### src/rtl/writeback_arbiter.sv
// Shares one register-file write port between an ALU result and a 2-entry load FIFO,
// with round-robin arbitration, a WAW guard on the ALU, and a pending-write scoreboard.
module writeback_arbiter (
  input  logic        clk,
  input  logic        rst,
  input  logic        alu_valid,
  output logic        alu_ready,
  input  logic [4:0]  alu_rd,
  input  logic [63:0] alu_data,
  input  logic        lsu_valid,
  output logic        lsu_ready,
  input  logic [4:0]  lsu_rd,
  input  logic [5:0]  lsu_opcode,
  input  logic [63:0] lsu_data,
  output logic        wb_en,
  output logic [4:0]  wb_rd,
  output logic [63:0] wb_data,
  input  logic [4:0]  chk_rs,
  input  logic [4:0]  chk_rt,
  output logic [31:0] pending,
  output logic        hazard
);

  localparam int unsigned XLEN  = 64;
  localparam int unsigned REG_W = 5;
  localparam int unsigned OP_W  = 6;
  localparam int unsigned DEPTH = 2;
  localparam int unsigned CNT_W = 2;

  typedef struct packed {
    logic [REG_W-1:0] rd;
    logic [XLEN-1:0]  data;
  } wb_entry_t;

  typedef enum logic {
    SRC_ALU = 1'b0,
    SRC_LSU = 1'b1
  } src_e;

  wb_entry_t        fifo_q [DEPTH];
  wb_entry_t        fifo_d [DEPTH];
  logic             head_q, head_d;
  logic [CNT_W-1:0] count_q, count_d;
  src_e             last_q, last_d;
  logic             wb_en_d;
  logic [REG_W-1:0] wb_rd_d;
  logic [XLEN-1:0]  wb_data_d;

  logic [DEPTH-1:0] slot_vld;
  logic             waw;
  logic             alu_go;
  logic             lsu_go;
  logic             enq;
  logic             tail;

  // Width/sign selection for load data, applied as the entry is enqueued.
  function automatic logic [XLEN-1:0] extend(input logic [OP_W-1:0] op,
                                             input logic [XLEN-1:0] d);
    case (op)
      6'd34:   return XLEN'(d[7:0]);
      6'd40:   return XLEN'(d[15:0]);
      6'd42:   return {{(XLEN-16){d[15]}}, d[15:0]};
      6'd32:   return XLEN'(d[31:0]);
      default: return d;
    endcase
  endfunction

  // Slot occupancy and WAW match against every queued load.
  always_comb begin
    slot_vld = '0;
    waw      = 1'b0;
    for (int unsigned i = 0; i < DEPTH; i++) begin
      slot_vld[i] = (1'(i) == head_q) ? (count_q != '0) : (count_q == CNT_W'(DEPTH));
      if (slot_vld[i] && (fifo_q[i].rd == alu_rd)) waw = 1'b1;
    end
  end

  // alu_ready depends on state and alu_rd only, so alu_valid never feeds back into it.
  assign alu_ready = !rst && !waw && ((count_q == '0) || (last_q == SRC_LSU));
  assign lsu_ready = !rst && (count_q < CNT_W'(DEPTH));
  assign alu_go    = alu_valid && alu_ready;
  assign lsu_go    = !rst && (count_q != '0) && !alu_go;
  assign enq       = lsu_valid && lsu_ready;
  assign tail      = head_q ^ count_q[0];

  // Next-state: enqueue, grant, and writeback register update.
  always_comb begin
    fifo_d    = fifo_q;
    head_d    = head_q;
    count_d   = count_q;
    last_d    = last_q;
    wb_en_d   = 1'b0;
    wb_rd_d   = wb_rd;
    wb_data_d = wb_data;

    if (enq) begin
      fifo_d[tail].rd   = lsu_rd;
      fifo_d[tail].data = extend(lsu_opcode, lsu_data);
    end

    if (alu_go) begin
      wb_en_d   = 1'b1;
      wb_rd_d   = alu_rd;
      wb_data_d = alu_data;
      last_d    = SRC_ALU;
    end else if (lsu_go) begin
      wb_en_d   = 1'b1;
      wb_rd_d   = fifo_q[head_q].rd;
      wb_data_d = fifo_q[head_q].data;
      head_d    = ~head_q;
      last_d    = SRC_LSU;
    end

    count_d = count_q + CNT_W'(enq) - CNT_W'(lsu_go);
  end

  always_ff @(posedge clk) begin
    if (rst) begin
      head_q  <= 1'b0;
      count_q <= '0;
      last_q  <= SRC_LSU;
      wb_en   <= 1'b0;
      wb_rd   <= '0;
      wb_data <= '0;
    end else begin
      fifo_q  <= fifo_d;
      head_q  <= head_d;
      count_q <= count_d;
      last_q  <= last_d;
      wb_en   <= wb_en_d;
      wb_rd   <= wb_rd_d;
      wb_data <= wb_data_d;
    end
  end

  // Registers with a write still queued or on the write port this cycle.
  always_comb begin
    pending = '0;
    for (int unsigned i = 0; i < DEPTH; i++) begin
      if (slot_vld[i]) pending[fifo_q[i].rd] = 1'b1;
    end
    if (wb_en) pending[wb_rd] = 1'b1;
  end

  assign hazard = pending[chk_rs] | pending[chk_rt];

endmodule

### config.mk
export PLATFORM = ihp-sg13g2
export DESIGN_NAME = writeback_arbiter
export DESIGN_NICKNAME = d
export VERILOG_FILES = /design/src/rtl/writeback_arbiter.sv
export SDC_FILE = /design/constraint.sdc
export NUM_CORES = 1
export LEC_CHECK = 0
export BUFFER_PORTS_ARGS = -buffer_cell sg13g2_buf_2
export CAP_MARGIN = 0
export CORE_ASPECT_RATIO = 0.8
export CORE_MARGIN = 20
export CORE_UTILIZATION = 30
export DETAILED_ROUTE_END_ITERATION = 10
export PLACE_DENSITY_LB_ADDON = 0.1
export SYNTH_ARGS = -nofsm -noshare
export SYNTH_HDL_FRONTEND = slang
export SYNTH_SLANG_ARGS = --single-unit
### constraint.sdc
create_clock -name clk -period 1.9 [get_ports clk]
set_clock_uncertainty 0.15 [all_clocks]
set_input_delay 0.095 -clock clk [delete_from_list [all_inputs] [get_ports clk]]
set_output_delay 0.095 -clock clk [all_outputs]
set_load 0.01 [all_outputs]
* Word level (Yosys, flattened, before mapping)
Index checks and enable logic that the tools add are counted.
Widths: inputs -> output; s select.
** Word-level totals
- Flip-flop bits (word level) :: 212
- Output and inout port bits :: 105
- Word-level logic and storage cells :: 98
** Operators by class
- $add $sub $neg :: 2
- Magnitude comparators :: 12
- Equality and inequality tests :: 7
- Multiplexer cells :: 36
- Bitwise operators :: 9
- Reduce and logical (&&, ||, !) cells :: 22
** Operator list (number)
- $bwmux 138 :: 2
- $mux 69 :: 4
- $mux 64 :: 4
- $pmux 64 s4 :: 1
- $demux 69 s1 :: 2
- $mux 32 :: 3
- $or 32x32->32 :: 2
- $lt 5x6->1 const B :: 5
- $eq 6x6->1 const B :: 4
- $demux 1 s5 :: 3
- $ge 5x1->1 const B :: 3
- $logic_and 1x1->1 :: 13
- $mux 1 :: 13
- $bmux 1 s5 :: 2
- $eq 5x5->1 :: 2
- $mux 5 :: 2
- $ge 2x2->1 const B :: 2
- $not 1->2 :: 2
- $reduce_and 2->1 :: 2
- $reduce_bool 2->1 :: 2
- $logic_not 1->1 :: 3
- $not 1->1 :: 3
- $add 2x1->2 :: 1
- $eq 2x2->1 const B :: 1
- 7 further kinds :: 7

* Longest topological paths before layout
Gate-level depths: netlist of the first run.
- Depth after elaboration :: 13
- Depth in mapped cells :: 13
- Gate-level depth less buffers :: 8

* Worst setup path after synthesis of the first run
OpenSTA, ideal clock, no wires.
- Kind :: register -> output
- Start point :: register count_q[0]
- End point :: output port hazard
- Data arrival time :: 1.459 ns
- Data required time :: 1.655 ns
- Slack :: 0.196 ns
- Cell stages (with the launch flop) :: 11
- Cells stage by stage :: dfrbpq_1 -> buf_16 -> mux2_2 -> and2_1 -> buf_8 -> a221oi_1 -> mux4_1 -> nor2b_2 -> a21oi_2 -> a221oi_1 -> nand4_1
** On the way
- Longest elaborated chain between the ends :: 10
- Elaborated cells between the ends (all ways) :: 14
- Those cells by class :: eq/ne (1); mux (9); bitwise (3); reduce/logical (1)
** Ends and longest elaborated chain
- start, declared :: RTL line 43 : logic [CNT_W-1:0] count_q, count_d;
- start signal, assigned :: RTL line 128 : count_q <= count_d;
- $eq 2x2->1 / $reduce_bool 2->1 (equally long branches) :: RTL line 73 : slot_vld[i] = (1'(i) == head_q) ? (count_q != '0) : (count_q == CNT_W'(DEPTH));
- $mux 1 :: RTL line 73
- $mux 32 :: RTL line 140 : if (slot_vld[i]) pending[fifo_q[i].rd] = 1'b1;
- $or 32x32->32 (no source line)
- $mux 32 * :: RTL line 140
- $or 32x32->32 (no source line)
- $mux 32 * :: RTL line 142 : if (wb_en) pending[wb_rd] = 1'b1;
- $bmux 1 s5 :: RTL line 145 : assign hazard = pending[chk_rs] | pending[chk_rt];
- $mux 1 (implied by the code) :: RTL line 145
- $or 1x1->1 * :: RTL line 145
- end, declared :: RTL line 21 : output logic hazard
Mark *: on every way between the ends. The rest lies on a longest branch, timed or not. The select of a mux whose other input is x is not followed.

* Worst setup path in the final report of the first run
Ends and elaborated chain as after synthesis.

==> impl_metrics.tcl, run 1 <==
set metrics [dict create \
    status "complete, but fails checks" \
    failed_checks "negative setup slack" \
    p_clk_share_pct 27.5 \
    antenna_found_initial 0 \
    p_comb_share_pct 17.4 \
    netlist_top_cells_area "dfrbpq_1 (49%), a21oi_1 (8.2%), nand2_1 (6.8%)" \
    grt_pass1_wl_um 86200 \
    core_um2 69900 \
    synth_top_area_share_pct 48.6 \
    grt_util_all_layers_pct 7.77 \
    cts.sink_count 212 \
    powerDensity_nw_per_um2 466 \
    holdCritPathClass "input port to register" \
    portBuffers 262 \
    vias 11675 \
    crit_arrival_ns 1.81 \
    tns_ns -0.154 \
    finalCritPeriodShare_pct 108 \
    slew_headroom_pct 87.0 \
    ir_worst_vdd_uv 6970 \
    dieArea_um2 94300 \
    clk_pin_slew_worst_paths_ns 0.03 \
    syn_inst 1358 \
    die_x_um 338 \
    clock_latency_ns 0.25 \
    hpwlAfterDp_um 45500 \
    worst_slack_ns -0.154 \
    place_congestion 0.537 \
    insertedDiodeCount 0 \
    rsz0062_at_grt "true" \
    ys_ff_latch 212 \
    cts_tree "done" \
    drt_pass1_iterations 4 \
    swShare_pct 21.3 \
    tightest_slew_ns 0.325 \
    numCtsBuffers 32 \
    cap_viol_max_count 0 \
    synth_cell_types 36 \
    hp-start "lsu_data[63]" \
    nNetsFinal 2299 \
    fmax_ghz 0.487 \
    end_kind "primary output" \
    hold_depth 3 \
    avgSynthCellArea_um2 15.7 \
    min_to "fifo_q[63]$_DFFE_PP_" \
    drt-initial-drc-count 443 \
    yosysWarnings 1 \
    drv_fanout 0 \
    crit_required_ns 1.65 \
    r2r-end "wb_data[26]$_SDFFE_PP0P_" \
    ys_top_cells_by_count "dfrbpq_1 (212), nand2_1 (199), a21oi_1 (193), o21ai_1 (122), buf_1 (99)" \
    drcViolationCount 0 \
    leakage_uw 2.65 \
    synth_most_common_cell "dfrbpq_1" \
    netlist_area_um2 21400 \
    drtAntennaViolNets 0 \
    rows 62 \
    root_buffer "buf_16" \
    crit_fanout 5 \
    drive_gt1_share_pct 19.5 \
    hold_viol_final 0 \
    floorplan.initialDensity_pct 30.6 \
    power_uw 14200 \
    switchingPower_uw 3020 \
    rrSetupSlack_ns 0.14 \
    finalMaxSlewViolations 0 \
    fillers 4380 \
    viasPerCell 5.45 \
    p_int_uw 11200 \
    setup_viol 1 \
    wl_um 57500 \
    yosysSeqAreaShare_pct 48.6 \
    rr_startpoint "count_q[0]$_SDFF_PP0_" \
    r2r_cells 12 \
    fp.dieH_um 279 \
    grt-ovfl-total 0 \
    clockBufferDepth 3 \
    ys.flop_type "dfrbpq_1" \
    seqPwrFrac_pct 55.2 \
    drt-wirelength-per-cell_um 26.9 \
    worstSetupPathType "register to primary output" \
    whs_ns 0.106 \
    io_pins 263 \
    grt_pass1_vias 12550 \
    finish.utilization_pct 43.5 \
    synth_top_area_cell "dfrbpq_1" \
    cts-htree-levels 2 \
    area_delta_synth_final_pct 42.4 \
    pre_cts_ws_ns -0.0221 \
    finalCriticalPeriod_ns 2.05 \
    taps 0 \
    grt_max_degree 9 \
    start_kind "register" \
]
==> worst max-delay path, cell delays in order (launching register included) <==
cell and delay, ns:
dfrbpq_2 0.19, buf_1 0.08, nand2b_2 0.10, a21oi_2 0.14
buf_4 0.13, buf_8 0.07, a221oi_1 0.09, a221oi_1 0.20
o21ai_1 0.10, and4_1 0.10, or4_1 0.22, nand4_1 0.06
buf_2 0.09
==> placed cells by master (no fill, tap or decap), drive strengths merged <==
master | synthesis | routed
a221oi | 38 | 38
xnor2 | 6 | 6
or4 | 4 | 4
nor4 | 15 | 15
nand2 | 199 | 199
and3 | 1 | 1
dfrbpq | 212 | 212
o21ai | 122 | 122
xor2 | 5 | 5
tiehi | 1 | 212
or2 | 3 | 3
buf | 140 | 571
nand2b | 77 | 77
inv | 41 | 42
a22oi | 3 | 3
mux2 | 33 | 33
dlygate4sd3 | 0 | 140
nand4 | 7 | 7
and2 | 9 | 9
a21oi | 198 | 198
or3 | 3 | 3
nor2 | 45 | 45
a21o | 67 | 67
nor2b | 10 | 10
nor3 | 96 | 96
nand3b | 6 | 6
nand3 | 8 | 8
and4 | 3 | 3
mux4 | 6 | 6
==> cells by family after synthesis <==
kind of cell	Yosys count	share of synthesized area, %
other	1	0.0340
buffers and inverters	181	7.08
xor gates and xnor gates	11	0.748
muxes	39	3.88
DFF	212	48.6
AOI/OAI and AO/OA	428	20.4
and+or+nand+nor	486	19.2
==> final cells by class <==
cell class	count	area, um2	share of cell area [%]
inverters	41	225	0.740
tie cells	212	1540	5.06
repair buffers	678	7160	23.6
clock inverters	1	10.9	0.0358
clock buffers	33	1500	4.92
flip-flops and latches	212	10400	34.2
multi-input cells	964	9580	31.5
==> per-layer routing <==
metal,wire length (um),global-route usage [%],vias up
Metal4,999,0.162,5
Metal1,-,-,6242
Metal2,28700,17.3,5258
Metal3,27800,13.9,170
Metal5,15,0,-
==> registers in the layout, indices dropped and copies added, names as in the netlist <==
signal / cells
fifo_q: 138
wb_data: 64
wb_rd: 5
count_q: 2
head_q: 1
last_q: 1
wb_en: 1
==> power groups by stage <==
stage	sequential [uW]	clock [uW]	combinational, uW
3_3_place_gp	7870	0	2210
3_5_place_dp	7880	0	2220
6_report	7820	3900	2460
4_1_cts	7830	4000	2440
5_1_grt	7910	4150	2760
2_1_floorplan	7720	0	1480
==> how the worst max path moves through the flow <==
stage	slack [ns]	startpoint	cells after the start	end
after floorplan	0.20	count_q[0]$_SDFF_PP0_	10	hazard
after global placement	0.01	count_q[0]$_SDFF_PP0_	10	hazard
after detailed placement	-0.02	head_q$_SDFFE_PP0P_	11	wb_data[30]$_SDFFE_PP0P_
after CTS	-0.21	head_q$_SDFFE_PP0P_	10	hazard
after global routing	-0.31	count_q[0]$_SDFF_PP0_	11	hazard
final	-0.15	count_q[0]$_SDFF_PP0_	12	hazard
==> per-stage QoR <==
stage	cell area, um2	cells
3_3_place_gp	26100	1931
5_1_grt	30400	2141
3_5_place_dp	26100	1931
6_report	30400	2141
2_1_floorplan	22900	1569
4_1_cts	30200	2133
==> what timing repair did <==
| action | CTS | global route |
|---|---|---|
| hold buffers | 140 | 0 |
| pin swaps | 20 | 18 |
| endpoints found under the hold margin | 206 | 0 |
| setup buffers | 28 | 15 |
| endpoints found under the setup margin | 5 | 52 |
| gates resized for setup | 17 | 22 |
Power figures use the tool's default switching activity.
==> inputs of run 2 (changes only) <==
--- a/config.mk
+++ b/config.mk
@@ -5,11 +5,13 @@
 export SDC_FILE = /design/constraint.sdc
 export NUM_CORES = 1
 export LEC_CHECK = 0
+export ABC_AREA = 1
 export BUFFER_PORTS_ARGS = -buffer_cell sg13g2_buf_2
 export CAP_MARGIN = 0
 export CORE_ASPECT_RATIO = 0.8
 export CORE_MARGIN = 20
-export CORE_UTILIZATION = 30
+export CORE_UTILIZATION = 50
+export CTS_BUF_LIST = sg13g2_buf_8
 export DETAILED_ROUTE_END_ITERATION = 10
 export PLACE_DENSITY_LB_ADDON = 0.1
 export SYNTH_ARGS = -nofsm -noshare
==> run 2 against run 1 <==
The flow still finishes with violations (negative setup slack). Register-to-register slack worse by 0.06 ns. Final cell count rose by 7.9%. Combinational power is 56% higher. First-iteration DRC count up 34%. Synthesized area increased by 5.3%. Sequential cell count stayed put. Clock power fell by 38%. Largest cell class unchanged. Highest routed layer unchanged.
==> impl_metrics.tcl, run 2 <==
set metrics [dict create \
    status "complete, but fails checks" \
    failed_checks "negative setup slack" \
    critPathMaxStageDelay_ns 0.23 \
    drt-wirelength-per-cell_um 24.2 \
    grt_pass1_wl_um 84800 \
    fmax_ghz 0.524 \
    root_buffer "buf_8" \
    crit_fanout 4 \
    layout_commonest_cell "buf_2" \
    crit_slowest_cell "dfrbpq_2" \
    ys_ff_latch 212 \
    synth_top_area_share_pct 46.2 \
    p_int_uw 11200 \
    yosysWarnings 1 \
    wl_um 55900 \
    floorplan.initialDensity_pct 51.3 \
    io_pins 263 \
    ys.flop_type "dfrbpq_1" \
    seqPwrFrac_pct 58.0 \
    top_regs "fifo_q (138), wb_data (64), wb_rd (5)" \
    p_clk_share_pct 16.3 \
    seqCellArea_um2 10400 \
    numCtsBuffers 32 \
    powerDensity_nw_per_um2 494 \
    netlist_area_um2 22500 \
    clock_latency_ns 0.28 \
    netlist_top_cells_area "dfrbpq_1 (46%), o21ai_1 (7.6%), nor2_1 (7.4%)" \
    drive_gt1_share_pct 18.8 \
    pre_cts_ws_ns 0.0788 \
    place_congestion 0.561 \
    drtAntennaViolNets 0 \
    insertedDiodeCount 0 \
    power_uw 14900 \
    grt_max_degree 9 \
    top_register "fifo_q" \
    drcViolationCount 0 \
    slew_headroom_pct 85.0 \
    portBuffers 262 \
    drv_fanout 0 \
    clk_pin_slew_worst_paths_ns 0.03 \
    synth_cell_types 34 \
    rsz0062_at_grt "true" \
    die_x_um 277 \
    hpwlAfterDp_um 43600 \
    hold_viol_final 0 \
    clockBufferDepth 3 \
    rrSetupSlack_ns 0.08 \
    ir_worst_vdd_uv 9440 \
    cap_viol_max_count 0 \
    vias 12336 \
    crit_arrival_ns 1.66 \
    holdCritPathClass "input port to register" \
    area_delta_synth_final_pct 34.5 \
    finalCriticalPeriod_ns 1.91 \
    swShare_pct 24.7 \
    cts_tree "done" \
    ys_top_cells_by_count "nor2_1 (228), dfrbpq_1 (212), o21ai_1 (189), a21oi_1 (165), nand2_1 (147)" \
    multi_input_area_um2 10100 \
    taps 0 \
    core_um2 43800 \
    end_kind "primary output" \
    synth_top_area_cell "dfrbpq_1" \
    leakage_uw 1.04 \
    dieArea_um2 63600 \
    finalMaxSlewViolations 0 \
    whs_ns 0.0343 \
    grt_util_all_layers_pct 11.2 \
    start_kind "register" \
    cts-htree-levels 2 \
    viasPerCell 5.34 \
    final_cell_mix "buf_2 (281), nor2_1 (226), tiehi (212), dfrbpq_1 (200), buf_1 (191)" \
    worstSetupPathType "register to primary output" \
    crit_chain "inv_8, nand2_2, nand2_2, nor2_2, buf_1, nand3_1, nand3_1, nand3_1, nor2b_1, nor2_1, nand2_1, nand3_1, nand2_2, nand2_2, buf_8" \
    r2r_cells 14 \
    rows 49 \
    finalCritPeriodShare_pct 100 \
    hold_depth 5 \
    nNetsFinal 2467 \
    grt_pass1_vias 12534 \
    grt-ovfl-total 0 \
    fillers 2201 \
    largest_register_ffs 138 \
    synth_most_common_cell "nor2_1" \
    drt_pass1_iterations 5 \
    crit_required_ns 1.65 \
    p_comb_share_pct 25.7 \
    cts.sink_count 212 \
    yosysSeqAreaShare_pct 46.2 \
    antenna_found_initial 0 \
    fp.dieH_um 230 \
    drt-initial-drc-count 592 \
    tightest_slew_ns 0.377 \
    switchingPower_uw 3680 \
    setup_viol 1 \
    avgSynthCellArea_um2 14.4 \
    syn_inst 1557 \
    worst_slack_ns -0.00881 \
]
## run 2: worst paths after layout
path                                             from                  endpoint
worst max-delay path            count_q[0]$_SDFF_PP0_                    hazard
worst min-delay path                     lsu_data[61]     fifo_q[130]$_DFFE_PP_
worst max register to register  count_q[0]$_SDFF_PP0_  wb_data[14]$_SDFFE_PP0P_
worst min register to register   fifo_q[73]$_DFFE_PP_      fifo_q[73]$_DFFE_PP_
## run 2: cell type report
| type | instances | area share, % |
|---|---|---|
| Sequential cell | 212 | 34.4 |
| Clock buffer | 34 | 2.65 |
| Timing Repair Buffer | 624 | 21.4 |
| Inverter | 155 | 2.96 |
| Clock inverter | 1 | 0.0180 |
| Multi-Input combinational cell | 1072 | 33.5 |
| Tie cell | 212 | 5.09 |
## run 2: timing repair
item	in CTS	in global routing
hold buffers	138	0
endpoints found under the hold margin	195	0
setup buffers	34	20
endpoints found under the setup margin	1	43
pin swaps	18	27
resized for setup	37	16
## run 2: metal layers
layer	global-route usage (%)	routed length, um	vias up
Metal4	0.331	2140	5
Metal5	0	47	-
Metal2	26.9	28100	5473
Metal1	-	-	6573
Metal3	18.7	25600	285
## run 2: critical path: cells and delay by family, from the launching register on
family	cells	cell delay, ns
buffers and inverters	3	0.23
DFF	1	0.23
and+or+nand+nor	12	0.95
## run 2: cells by family after synthesis
group,count (synthesis),synth area share [%]
mux,57,4.60
xor+xnor,12,0.775
other cells,1,0.0323
simple gates,582,21.0
compound gates,421,18.1
flops,212,46.2
buf+inv,272,9.31
## run 2: power groups by stage
stage                     Combinational [uW]  Sequential (uW)  Clock [uW]
after floorplan                         2550             8510           0
after global placement                  3440             8640           0
after detailed placement                3500             8680           0
after CTS                               3760             8650        2470
after global routing                    4260             8770        2620
final                                   3830             8660        2430
## run 2: stage by stage
step                instance area, um2  std cells  utilization, %  setup TNS, ns
floorplan                        24000       1768               -              0
finish                           30200       2310            69.0       -0.00881
detailed placement               26600       2088            60.6              0
global placement                 26600       2088            60.6              0
global route                     30200       2310            69.0          -1.24
CTS                              30100       2293            68.6       -0.00139
==> inputs of run 3 (changes only) <==
--- a/config.mk
+++ b/config.mk
@@ -13,7 +13,7 @@
 export CORE_UTILIZATION = 50
 export CTS_BUF_LIST = sg13g2_buf_8
 export DETAILED_ROUTE_END_ITERATION = 10
-export PLACE_DENSITY_LB_ADDON = 0.1
+export PLACE_DENSITY = 0.71
 export SYNTH_ARGS = -nofsm -noshare
 export SYNTH_HDL_FRONTEND = slang
 export SYNTH_SLANG_ARGS = --single-unit
==> constraint.sdc (replaced) <==
create_clock -name clk -period 2.5 [get_ports clk]
set_clock_uncertainty 0.15 [all_clocks]
set_input_delay 0.125 -clock clk [delete_from_list [all_inputs] [get_ports clk]]
set_output_delay 0.125 -clock clk [all_outputs]
set_load 0.01 [all_outputs]
==> run 3 against run 2 <==
The flow now finishes without violations. Worst hold slack got worse by 0.031 ns. Die area unchanged. Sequential cell count unchanged.
==> impl_metrics.tcl, run 3 (synthesized netlist as in run 2, its figures left out) <==
set metrics [dict create \
    numCtsBuffers 32 \
    clk_pin_slew_worst_paths_ns 0.03 \
    drt-wirelength-per-cell_um 24.5 \
    place_congestion 0.593 \
    grt-ovfl-total 0 \
    fp.dieH_um 230 \
    start_kind "register" \
    switchingPower_uw 2740 \
    holdCritPathClass "input port to register" \
    end_kind "primary output" \
    grt_util_all_layers_pct 11.0 \
    die_x_um 277 \
    grt_pass1_wl_um 83100 \
    ir_worst_vdd_uv 5100 \
    cts_setup_buffers 0 \
    p_int_uw 8400 \
    top_register "fifo_q" \
    clock_latency_ns 0.27 \
    final_cells 2218 \
    drtAntennaViolNets 0 \
    drv_fanout 0 \
    rsz0062_at_grt "false" \
    rows 49 \
    drt_pass1_iterations 4 \
    core_um2 43800 \
    top_regs "fifo_q (138), wb_data (64), wb_rd (5)" \
    taps 0 \
    layout_commonest_cell "buf_2" \
    r2r_cells 11 \
    crit_required_ns 2.23 \
    area_delta_synth_final_pct 29.3 \
    numPlacedInstances 2064 \
    hpwlAfterDp_um 43200 \
    grt_pass1_vias 12462 \
    wl_um 54300 \
    wl_metal2_um 27000 \
    crit_fanout 7 \
    leakage_uw 1.10 \
    hold_viol_final 0 \
    finalMaxSlewViolations 0 \
    setup_viol 0 \
    grt_max_degree 9 \
    p_clk_share_pct 16.4 \
    insertedDiodeCount 0 \
    dieArea_um2 63600 \
    viasPerCell 5.42 \
    fmax_ghz 0.445 \
    cts-htree-levels 2 \
    clockBufferDepth 3 \
    nNetsFinal 2376 \
    tightest_slew_ns 0.440 \
    seqPwrFrac_pct 58.8 \
    dr_wl_metal4_um 1990 \
    swShare_pct 24.6 \
    powerDensity_nw_per_um2 383 \
    fillers 2246 \
    portBuffers 262 \
    drcViolationCount 0 \
    cts_tree "done" \
    root_buffer "buf_8" \
    antenna_found_initial 0 \
    crit_arrival_ns 1.97 \
    largest_register_ffs 138 \
    slew_headroom_pct 82.4 \
    status "finished, final reports clean" \
    tns_ns 0 \
    cap_viol_max_count 0 \
    drt-initial-drc-count 615 \
    io_pins 263 \
    finalCriticalPeriod_ns 2.25 \
    whs_ns 0.00341 \
    power_uw 11100 \
    finalCritPeriodShare_pct 89.9 \
    wl_metal3_um 25200 \
    floorplan.initialDensity_pct 51.3 \
    final_cell_mix "buf_2 (271), nor2_1 (228), dfrbpq_1 (212), tiehi (212), o21ai_1 (189)" \
    drive_gt1_share_pct 16.5 \
    worstSetupPathType "register to primary output" \
    cts.sink_count 212 \
    vias 12017 \
    rrSetupSlack_ns 0.44 \
    hold_depth 4 \
    p_comb_share_pct 24.8 \
]
-- run 3: cell count changes in the layout (fill, tap and decap cells not counted), moves of 8 or more --
cell           delta
buf_2            -10
dlygate4sd3_1    -18
dfrbpq_2         -12
nand2_1           +8
dfrbpq_1         +12
buf_1            -50
nand2_2           -8
-- run 3: stage by stage --
step / setup slack, ns / instance area (um2) / utilization [%]
2_1_floorplan: 1.04 / 24000 / -
3_3_place_gp: 0.514 / 26300 / 60.0
3_5_place_dp: 0.439 / 26300 / 60.0
4_1_cts: 0.299 / 29100 / 66.3
5_1_grt: 0.0590 / 29100 / 66.3
6_report: 0.252 / 29100 / 66.3
-- run 3: power by group through the flow --
stage / sequential [uW] / combinational, uW / clock, uW
2_1_floorplan: 6470 / 1940 / 0
5_1_grt: 6630 / 3090 / 1960
6_report: 6550 / 2770 / 1820
3_3_place_gp: 6560 / 2570 / 0
4_1_cts: 6550 / 2760 / 1850
3_5_place_dp: 6600 / 2620 / 0
-- run 3: layout make-up --
type | instances | area, um2 | area share [%]
clock buffer | 33 | 778 | 2.68
clock inverter | 1 | 10.9 | 0.0375
inverter | 155 | 884 | 3.04
multi-input combinational | 1072 | 10000 | 34.4
sequential | 212 | 10400 | 35.7
tie | 212 | 1540 | 5.30
timing repair buffer | 533 | 5460 | 18.8
-- run 3: routing by layer --
metal	vias up	part of all wire [%]	GRT usage, %
Metal1	6382	-	-
Metal2	5309	50	26.2
Metal3	320	46	18.4
Metal4	6	3.7	0.296
Metal5	-	0.12	0.0431
-- run 3: what timing repair did --
action	4_1_cts	5_1_grt
setup endpoints to repair	0	0
hold buffers	120	0
hold endpoints to repair	142	0
resized for setup	0	0
-- run 3: critical path, cell delays in order (launching register included) --
cell and delay, ns:
dfrbpq_1 0.27, nand2_1 0.10, nor2_1 0.30, nand4_1 0.37, nand3_1 0.12, nand3_1 0.11
nand3_1 0.07, nand2_1 0.06, nor2b_2 0.05, nor2b_1 0.04, nand2_1 0.04, nand2_2 0.05
nand2_2 0.04, buf_2 0.08
-- run 3: worst paths after layout --
path                                       startpoint                        to
worst min register to register  fifo_q[108]$_DFFE_PP_     fifo_q[108]$_DFFE_PP_
worst max register to register  fifo_q[136]$_DFFE_PP_  wb_data[49]$_SDFFE_PP0P_
worst max-delay path            fifo_q[137]$_DFFE_PP_                    hazard
worst min-delay path                     alu_data[38]  wb_data[38]$_SDFFE_PP0P_
